===== src/rtl/writeback_stage_if.sv =====
// ---------------------------------------------------------------------------
// writeback_stage_if
// Carries the memory stage's outputs (m_*) into the writeback stage. These
// signals are the pipeline payload that loads the W register.
//
// Signals:
//   m_stat  [2:0]      memory-stage status (SAOK=1, SADR=2, SINS=3, SHLT=4)
//   m_icode [3:0]      memory-stage instruction code
//   m_valE  [XLEN-1:0] ALU result
//   m_valM  [XLEN-1:0] memory read data
//   m_dstE  [3:0]      destination register for valE (15 = none)
//   m_dstM  [3:0]      destination register for valM (15 = none)
//
// Modports:
//   master - memory stage side, drives the payload
//   slave  - writeback stage side, consumes the payload
// ---------------------------------------------------------------------------
interface writeback_stage_if #(
  parameter int XLEN = 64
);

  logic [2:0]      m_stat;
  logic [3:0]      m_icode;
  logic [XLEN-1:0] m_valE;
  logic [XLEN-1:0] m_valM;
  logic [3:0]      m_dstE;
  logic [3:0]      m_dstM;

  modport master (
    output m_stat, m_icode, m_valE, m_valM, m_dstE, m_dstM
  );

  modport slave (
    input m_stat, m_icode, m_valE, m_valM, m_dstE, m_dstM
  );

endinterface


===== src/rtl/writeback_stage.sv =====
// ---------------------------------------------------------------------------
// writeback_stage
// Final pipeline stage. Holds the W pipeline register loaded from the memory
// stage, owns the 15 x XLEN architectural register file (two write ports fed
// from W, two combinational read ports for decode), and reports processor
// status plus a sticky halt flag.
//
// Optional feature macro: WB_RETIRE_CNT_EN
//   defined   -> retire_cnt counts committed instructions
//   undefined -> retire_cnt is tied to 0
//
// Ports:
//   clk, rst              clock, synchronous active-high reset
//   mIf (slave)           memory-stage payload m_stat/m_icode/m_valE/
//                         m_valM/m_dstE/m_dstM
//   W_stall, W_bubble     pipeline control for the W register
//   d_srcA, d_srcB        decode read register IDs (15 = none)
//   d_rvalA, d_rvalB      decode read data (old value on same-cycle write)
//   W_stat..W_dstM        registered W contents (forwarding sources)
//   proc_stat             W_stat for real instructions, SAOK for bubbles
//   halted                sticky, set once a non-SAOK instruction reaches W
//   retire_cnt            committed instruction count (see macro above)
// ---------------------------------------------------------------------------
module writeback_stage #(
  parameter int NREGS = 15,
  parameter int XLEN  = 64
) (
  input  logic                  clk,
  input  logic                  rst,
  writeback_stage_if.slave      mIf,
  input  logic                  W_stall,
  input  logic                  W_bubble,
  input  logic [3:0]            d_srcA,
  input  logic [3:0]            d_srcB,
  output logic [XLEN-1:0]       d_rvalA,
  output logic [XLEN-1:0]       d_rvalB,
  output logic [2:0]            W_stat,
  output logic [3:0]            W_icode,
  output logic [XLEN-1:0]       W_valE,
  output logic [XLEN-1:0]       W_valM,
  output logic [3:0]            W_dstE,
  output logic [3:0]            W_dstM,
  output logic [2:0]            proc_stat,
  output logic                  halted,
  output logic [XLEN-1:0]       retire_cnt
);

  localparam logic [2:0] SAOK  = 3'd1;
  localparam logic [3:0] INOP  = 4'd1;
  localparam logic [3:0] RNONE = 4'd15;

  // W pipeline register and its next-state values
  logic [2:0]      wStat_q,  wStat_d;
  logic [3:0]      wIcode_q, wIcode_d;
  logic [XLEN-1:0] wValE_q,  wValE_d;
  logic [XLEN-1:0] wValM_q,  wValM_d;
  logic [3:0]      wDstE_q,  wDstE_d;
  logic [3:0]      wDstM_q,  wDstM_d;
  logic            wValid_q, wValid_d;
  logic            wNew_q,   wNew_d;

  logic            halted_q;
  logic [XLEN-1:0] regs_q [NREGS];

  // An instruction commits exactly once: in its first cycle in W, only when
  // it completed normally and the processor has not stopped.
  logic commit;
  assign commit = wValid_q && wNew_q && (wStat_q == SAOK) && !halted_q;

  // W next state. Priority below reset: halted hold, stall hold, bubble,
  // then load. Any hold clears W_new so a held instruction is not rewritten.
  always_comb begin
    wStat_d  = wStat_q;
    wIcode_d = wIcode_q;
    wValE_d  = wValE_q;
    wValM_d  = wValM_q;
    wDstE_d  = wDstE_q;
    wDstM_d  = wDstM_q;
    wValid_d = wValid_q;
    wNew_d   = 1'b0;
    if (halted_q || W_stall) begin
      wNew_d = 1'b0;
    end else if (W_bubble) begin
      wStat_d  = SAOK;
      wIcode_d = INOP;
      wValE_d  = '0;
      wValM_d  = '0;
      wDstE_d  = RNONE;
      wDstM_d  = RNONE;
      wValid_d = 1'b0;
    end else begin
      wStat_d  = mIf.m_stat;
      wIcode_d = mIf.m_icode;
      wValE_d  = mIf.m_valE;
      wValM_d  = mIf.m_valM;
      wDstE_d  = mIf.m_dstE;
      wDstM_d  = mIf.m_dstM;
      wValid_d = 1'b1;
      wNew_d   = 1'b1;
    end
  end

  always_ff @(posedge clk) begin
    if (rst) begin
      wStat_q  <= SAOK;
      wIcode_q <= INOP;
      wValE_q  <= '0;
      wValM_q  <= '0;
      wDstE_q  <= RNONE;
      wDstM_q  <= RNONE;
      wValid_q <= 1'b0;
      wNew_q   <= 1'b0;
    end else begin
      wStat_q  <= wStat_d;
      wIcode_q <= wIcode_d;
      wValE_q  <= wValE_d;
      wValM_q  <= wValM_d;
      wDstE_q  <= wDstE_d;
      wDstM_q  <= wDstM_d;
      wValid_q <= wValid_d;
      wNew_q   <= wNew_d;
    end
  end

  // Register file writes. Port M is written after port E so that when both
  // target the same register the memory value wins (popq %rsp).
  always_ff @(posedge clk) begin
    if (rst) begin
      for (int i = 0; i < NREGS; i++) begin
        regs_q[i] <= '0;
      end
    end else if (commit) begin
      if (wDstE_q != RNONE) begin
        regs_q[wDstE_q] <= wValE_q;
      end
      if (wDstM_q != RNONE) begin
        regs_q[wDstM_q] <= wValM_q;
      end
    end
  end

  // Sticky halt: set by any real instruction with an exceptional status.
  always_ff @(posedge clk) begin
    if (rst) begin
      halted_q <= 1'b0;
    end else if (wValid_q && (wStat_q != SAOK)) begin
      halted_q <= 1'b1;
    end
  end

  // Decode reads see the pre-write contents; decode forwards from W itself.
  assign d_rvalA = (d_srcA != RNONE) ? regs_q[d_srcA] : '0;
  assign d_rvalB = (d_srcB != RNONE) ? regs_q[d_srcB] : '0;

  assign W_stat    = wStat_q;
  assign W_icode   = wIcode_q;
  assign W_valE    = wValE_q;
  assign W_valM    = wValM_q;
  assign W_dstE    = wDstE_q;
  assign W_dstM    = wDstM_q;
  assign proc_stat = wValid_q ? wStat_q : SAOK;
  assign halted    = halted_q;

`ifdef WB_RETIRE_CNT_EN
  localparam logic [XLEN-1:0] CNT_ONE = {{(XLEN-1){1'b0}}, 1'b1};

  logic [XLEN-1:0] retireCnt_q;

  // Counts the same events that commit, so HALT itself is never counted.
  always_ff @(posedge clk) begin
    if (rst) begin
      retireCnt_q <= '0;
    end else if (commit) begin
      retireCnt_q <= retireCnt_q + CNT_ONE;
    end
  end

  assign retire_cnt = retireCnt_q;
`else
  assign retire_cnt = '0;
`endif

endmodule


===== src/flat_wrapper.sv =====
// flat-port wrapper written by rule: the top's interface ports become plain ports
module writeback_stage_flat 
#(
  parameter int NREGS = 15,
  parameter int XLEN  = 64
)
  (clk, rst, W_stall, W_bubble, d_srcA, d_srcB, d_rvalA, d_rvalB, W_stat, W_icode, W_valE, W_valM, W_dstE, W_dstM, proc_stat, halted, retire_cnt, mIf_m_stat, mIf_m_icode, mIf_m_valE, mIf_m_valM, mIf_m_dstE, mIf_m_dstM);
  writeback_stage_if #(.XLEN(XLEN)) mIf_i ();
  input  logic clk;
  input  logic rst;
  input  logic W_stall;
  input  logic W_bubble;
  input  logic [3:0] d_srcA;
  input  logic [3:0] d_srcB;
  output logic [XLEN-1:0] d_rvalA;
  output logic [XLEN-1:0] d_rvalB;
  output logic [2:0] W_stat;
  output logic [3:0] W_icode;
  output logic [XLEN-1:0] W_valE;
  output logic [XLEN-1:0] W_valM;
  output logic [3:0] W_dstE;
  output logic [3:0] W_dstM;
  output logic [2:0] proc_stat;
  output logic halted;
  output logic [XLEN-1:0] retire_cnt;
  input wire logic [$bits(mIf_i.m_stat)-1:0] mIf_m_stat;
  input wire logic [$bits(mIf_i.m_icode)-1:0] mIf_m_icode;
  input wire logic [$bits(mIf_i.m_valE)-1:0] mIf_m_valE;
  input wire logic [$bits(mIf_i.m_valM)-1:0] mIf_m_valM;
  input wire logic [$bits(mIf_i.m_dstE)-1:0] mIf_m_dstE;
  input wire logic [$bits(mIf_i.m_dstM)-1:0] mIf_m_dstM;
  assign mIf_i.m_stat = mIf_m_stat;
  assign mIf_i.m_icode = mIf_m_icode;
  assign mIf_i.m_valE = mIf_m_valE;
  assign mIf_i.m_valM = mIf_m_valM;
  assign mIf_i.m_dstE = mIf_m_dstE;
  assign mIf_i.m_dstM = mIf_m_dstM;
  writeback_stage #(.NREGS(NREGS), .XLEN(XLEN)) u_core (.clk(clk), .rst(rst), .mIf(mIf_i), .W_stall(W_stall), .W_bubble(W_bubble), .d_srcA(d_srcA), .d_srcB(d_srcB), .d_rvalA(d_rvalA), .d_rvalB(d_rvalB), .W_stat(W_stat), .W_icode(W_icode), .W_valE(W_valE), .W_valM(W_valM), .W_dstE(W_dstE), .W_dstM(W_dstM), .proc_stat(proc_stat), .halted(halted), .retire_cnt(retire_cnt));
endmodule

===== config.mk =====
export PLATFORM = ihp-sg13g2
export DESIGN_NAME = writeback_stage_flat
export DESIGN_NICKNAME = d
export VERILOG_FILES = /design/src/rtl/writeback_stage_if.sv /design/src/rtl/writeback_stage.sv /design/src/flat_wrapper.sv
export SDC_FILE = /design/constraint.sdc
export NUM_CORES = 2
export LEC_CHECK = 0
export BUFFER_PORTS_ARGS = -buffer_cell sg13g2_buf_2
export CORE_MARGIN = 18
export CORE_UTILIZATION = 35
export CTS_CLUSTER_DIAMETER = 60
export DETAILED_ROUTE_END_ITERATION = 12
export GPL_TIMING_DRIVEN = 0
export HOLD_SLACK_MARGIN = 0.03
export PLACE_DENSITY_LB_ADDON = 0.2
export SETUP_SLACK_MARGIN = 0.3
export SLEW_MARGIN = 20
export SYNTH_ARGS = -nofsm -noshare
export SYNTH_HDL_FRONTEND = slang
export SYNTH_SLANG_ARGS = --single-unit

===== constraint.sdc =====
create_clock -name clk -period 2 [get_ports clk]
set_clock_uncertainty 0.15 [all_clocks]
set_input_delay 0 -clock clk [delete_from_list [all_inputs] [get_ports clk]]
set_output_delay 0 -clock clk [all_outputs]
set_load 0.02 [all_outputs]

==> results.md <==
Status:
- The flow ran to the end, but the final reports show violations.
- The final reports fail on fanout limit, setup timing.

Timing:
- The share of the clock period used by the worst path after layout is 104%.
- The final critical path time including I/O delays and setup is 2.08 ns.
- For the pin with the worst max-slew slack, the measured transition is 0.728 ns.
- Setup repair after global routing could not meet its margin everywhere.
- The setup slack of the critical path after layout is -0.0809 ns.
- Hold is met by roughly 0.15 ns.
- The remaining max-slew budget at the tightest pin is between 70 and 80%.
- The number of pins with negative max-slew slack in the final report is 0.
- For this run, the top clock speed supported by timing is 0.481 GHz.
- The max-fanout violation count came to 3.
- The number of hold-slack violations in the final timing report is 0.
- Setup violations remaining at the end of the flow were counted as between 60 and 70.

Route:
- The routed design has between 600 and 700 mm of wire.
- The final routed wire length divided by cell count is between 50 and 60 microns.
- In this run, the number of DRC markers left after iteration 0 of detailed routing was roughly 9000.
- The detailed-router iteration count before antenna repair is 6.
- After detailed routing, the number of vias per cell comes to a little over 7.
- The remaining routing DRC violations is 0.
- The count of nets left with antenna violations after detail routing is 0.
- Summing over every cut layer, the via total after detailed routing is 79800.

Clock tree:
- The insertion delay to the later sink of the worst-skew pair is 0.47 ns.
- The number of levels in the clock H-tree is 5.
- No sink is reached through more buffers than the 4 on the longest clock path.
- CTS saw approximately 1100 sinks.
- The total clock buffers created by CTS is 247.
- Clock-pin slew was measured on the worst setup and hold paths at ~0.030 ns.
- The CTS tree is done.
- The root buffer cell is sg13g2_buf_16.

Floorplan:
- The core area is ~0.38 sq mm.
- The area enclosed by the die boundary is between 0.4 and 0.5 sq mm.
- For this design the top-level I/O count stands at between 400 and 500.
- The height of the die is 655 microns.
- For this configuration, the core starts out at a cell density of a little over a third.
- The floorplan step set the die width to between 600 and 700 microns.
- The number of core rows is between 150 and 200.
- Tap insertion was completed with 0 tapcells.

Logic synthesis:
- The register bit count reported by yosys is about 1100.
- The cell count after synthesis came out at 7767.
- The number of synthesis warnings is 2.
- In this run the cell area of the synthesized design comes to around 0.13 sq mm.
- Among all flip-flop cells after synthesis, the most frequent one is sg13g2_dfrbpq_1.
- The unique cell type count in the Yosys netlist is 36.
- A synthesized cell averages around 17 sq um.
- For this run, the register share of the synthesized area comes to between 40% and 50%.

Flow run:
- The max-capacitance violation count is 0.

Global route:
- The pin count of the biggest net entering global routing is 17.
- The number of antenna violations at the first check in global routing was 14.
- The first global-routing pass estimated between 800 and 900 mm of wire.
- After global routing the overflow that remains totals 0.
- The global router's overall resource usage is between 10% and 20%.
- The number of global-route vias before repair came to ~72000.

Setup path:
- In this design, the stage delay of the slowest critical-path cell is between 0.2 and 0.25 ns.
- The data required time at the worst endpoint is ~2.2 ns.
- The worst register-to-register path has a setup slack of -0.08 ns.
- The arrival time of data at the critical path endpoint is between 2 and 2.5 ns.
- The maximum net fanout on the critical path is 8.
- The count of buffer and inverter cells on the critical path is 8.
- On the critical path, the stage with the largest delay is an instance of sg13g2_buf_1.
- The critical path startpoint category is a register.
- Among cell families on the critical path, the largest total delay comes from buffers and inverters.
- The endpoint class of the critical path is a register.
- The critical path goes through buf_16 > nor2b_2 > and4_2 > buf_16 > buf_16 > buf_1 > nand4_1 > buf_4 > buf_4 > buf_4 > buf_1 > a21oi_1.
- The critical path is of the register to register type.

Finish:
- The ratio of cells with drive above 1 in the final layout is 26.3%.
- Relative to the synthesized area, the layout overhead comes to 43.5%.
- Fill cells in the final layout number between 20000 and 25000.
- The final cell utilization of the core is 50.4%.
- After the last flow step, the layout net total stands at between 10000 and 15000.

Pwr:
- The power density over the cells is ~340 mW/mm^2.
- The leakage power figure is around 14 uW.
- The post-route total power is between 60000 and 70000 uW.
- The worst-case IR drop observed on VDD is 15100 uV.

Placed design:
- The congestion estimate from routability-driven global placement came to approximately 0.54.
- Buffers placed on the I/O ports in this run total 420.
- The detailed placement HPWL is 504 mm.

Worst hold path:
- The type of the worst min-delay path is register to register.
[registers in the layout, indices dropped and copies added (netlist names)]
signal,cells
u_core.regs_q,960
u_core.W_valE,64
u_core.W_valM,64
u_core.W_dstE,4
u_core.W_dstM,4
u_core.W_icode,4
u_core.W_stat,3
u_core.halted,1
u_core.wNew_q,1
u_core.wValid_q,1
[layout by cell type (no fill, tap or decap), types with 16 or more instances in the layout]
cell type	Yosys	final
sg13g2_a22oi_1	1170	1170
sg13g2_tiehi	1	1106
sg13g2_dfrbpq_1	1106	1024
sg13g2_nor2b_1	996	988
sg13g2_nor2_1	1039	942
sg13g2_buf_2	216	751
sg13g2_buf_1	414	730
sg13g2_a21oi_1	808	704
sg13g2_buf_16	59	659
sg13g2_buf_4	331	420
sg13g2_buf_8	113	417
sg13g2_mux4_1	410	410
sg13g2_a21oi_2	294	398
sg13g2_dlygate4sd3_1	0	303
sg13g2_o21ai_1	184	184
sg13g2_inv_1	143	174
sg13g2_nand2_1	164	151
sg13g2_mux2_1	145	145
sg13g2_nor2_2	3	100
sg13g2_dfrbpq_2	0	82
sg13g2_and2_1	67	67
sg13g2_tielo	1	64
sg13g2_inv_2	2	41
sg13g2_inv_4	1	28
sg13g2_nand4_1	16	16
[synth_stat cells, types with 11 or more instances]
library cell / number / area, sq um
sg13g2_or3_1: 11 / 140
sg13g2_buf_4: 331 / 4800
sg13g2_nand3_1: 12 / 109
sg13g2_dfrbpq_1: 1106 / 54200
sg13g2_and2_1: 67 / 608
sg13g2_buf_8: 113 / 2670
sg13g2_o21ai_1: 184 / 1670
sg13g2_buf_1: 414 / 3000
sg13g2_nand2_1: 164 / 1190
sg13g2_buf_16: 59 / 2680
sg13g2_a21oi_2: 294 / 4270
sg13g2_nor3_1: 16 / 145
sg13g2_a22oi_1: 1170 / 12700
sg13g2_mux4_1: 410 / 15600
sg13g2_a21oi_1: 808 / 7330
sg13g2_nor2b_1: 996 / 9040
sg13g2_nand4_1: 16 / 174
sg13g2_nor2_1: 1039 / 7540
sg13g2_buf_2: 216 / 1960
sg13g2_mux2_1: 145 / 2630
sg13g2_inv_1: 143 / 778
[metal layers]
layer	up-vias	routed length [microns]	track usage [%]
Metal1	34600	-	-
Metal2	38600	258000	37.8
Metal3	6117	281000	29.6
Metal4	474	79200	4.50
Metal5	-	10400	0.905
[report_power, final]
group	internal (uW)	switching (uW)	total [uW]
Clock	21000	9750	30800
Sequential	30100	91.3	30200
Combinational	2250	3060	5320
[kinds of logic after synthesis]
logic type      after synthesis  share of synthesized area (%)
compound gates             2465                           19.5
simple gates               2359                           14.5
buf+inv                    1280                           11.9
flops                      1106                           40.5
mux                         555                           13.6
other cells                   2                         0.0108
[timing repair]
item                                     CTS  global route
pin swaps                                310           398
gates resized for setup                 1237          1188
endpoints found under the hold margin    177             0
setup buffers                            101           231
hold buffers                             303             0
endpoints found under the setup margin  1222          1212
[cell type report]
cell class	instances	area [sq um]	share of cell area [%]
tie cells	1170	8490	4.42
repair buffers	1844	30200	15.7
multi-input cells	5379	64800	33.7
clock inverters	98	760	0.396
flip-flops and latches	1106	54300	28.3
clock buffers	303	13000	6.76
inverters	146	807	0.420
plain buffers	1134	19700	10.3
diodes	7	38.1	0.0198
[final timing paths]
path | start | depth (start not counted) | endpoint
worst min-delay path | u_core.W_icode[0] | 2 | u_core.W_icode[0]
worst max-delay path | u_core.wValid_q | 12 | u_core.regs_q[7][6]
worst min register to register | u_core.W_icode[0] | 2 | u_core.W_icode[0]
worst max register to register | u_core.wValid_q | 12 | u_core.regs_q[7][6]
[tightest hold or removal path: stages (launching register included)]
cell and delay [ns]:
sg13g2_dfrbpq_1 0.17, sg13g2_inv_1 0.04, sg13g2_a22oi_1 0.05
[metrics by stage]
step	setup slack (ns)	cell area (sq um)	std cells	TNS (ns)
finish	-0.0809	192000	11200	-1.72
global route	-0.180	192000	11200	-29.77
CTS	-0.0924	179000	10900	-8.40
detailed placement	-1.74	152000	10100	-953.50
global placement	-0.572	146000	9355	-61.96
floorplan	0.430	142000	8935	0
(Power assumes the default switching activity.)
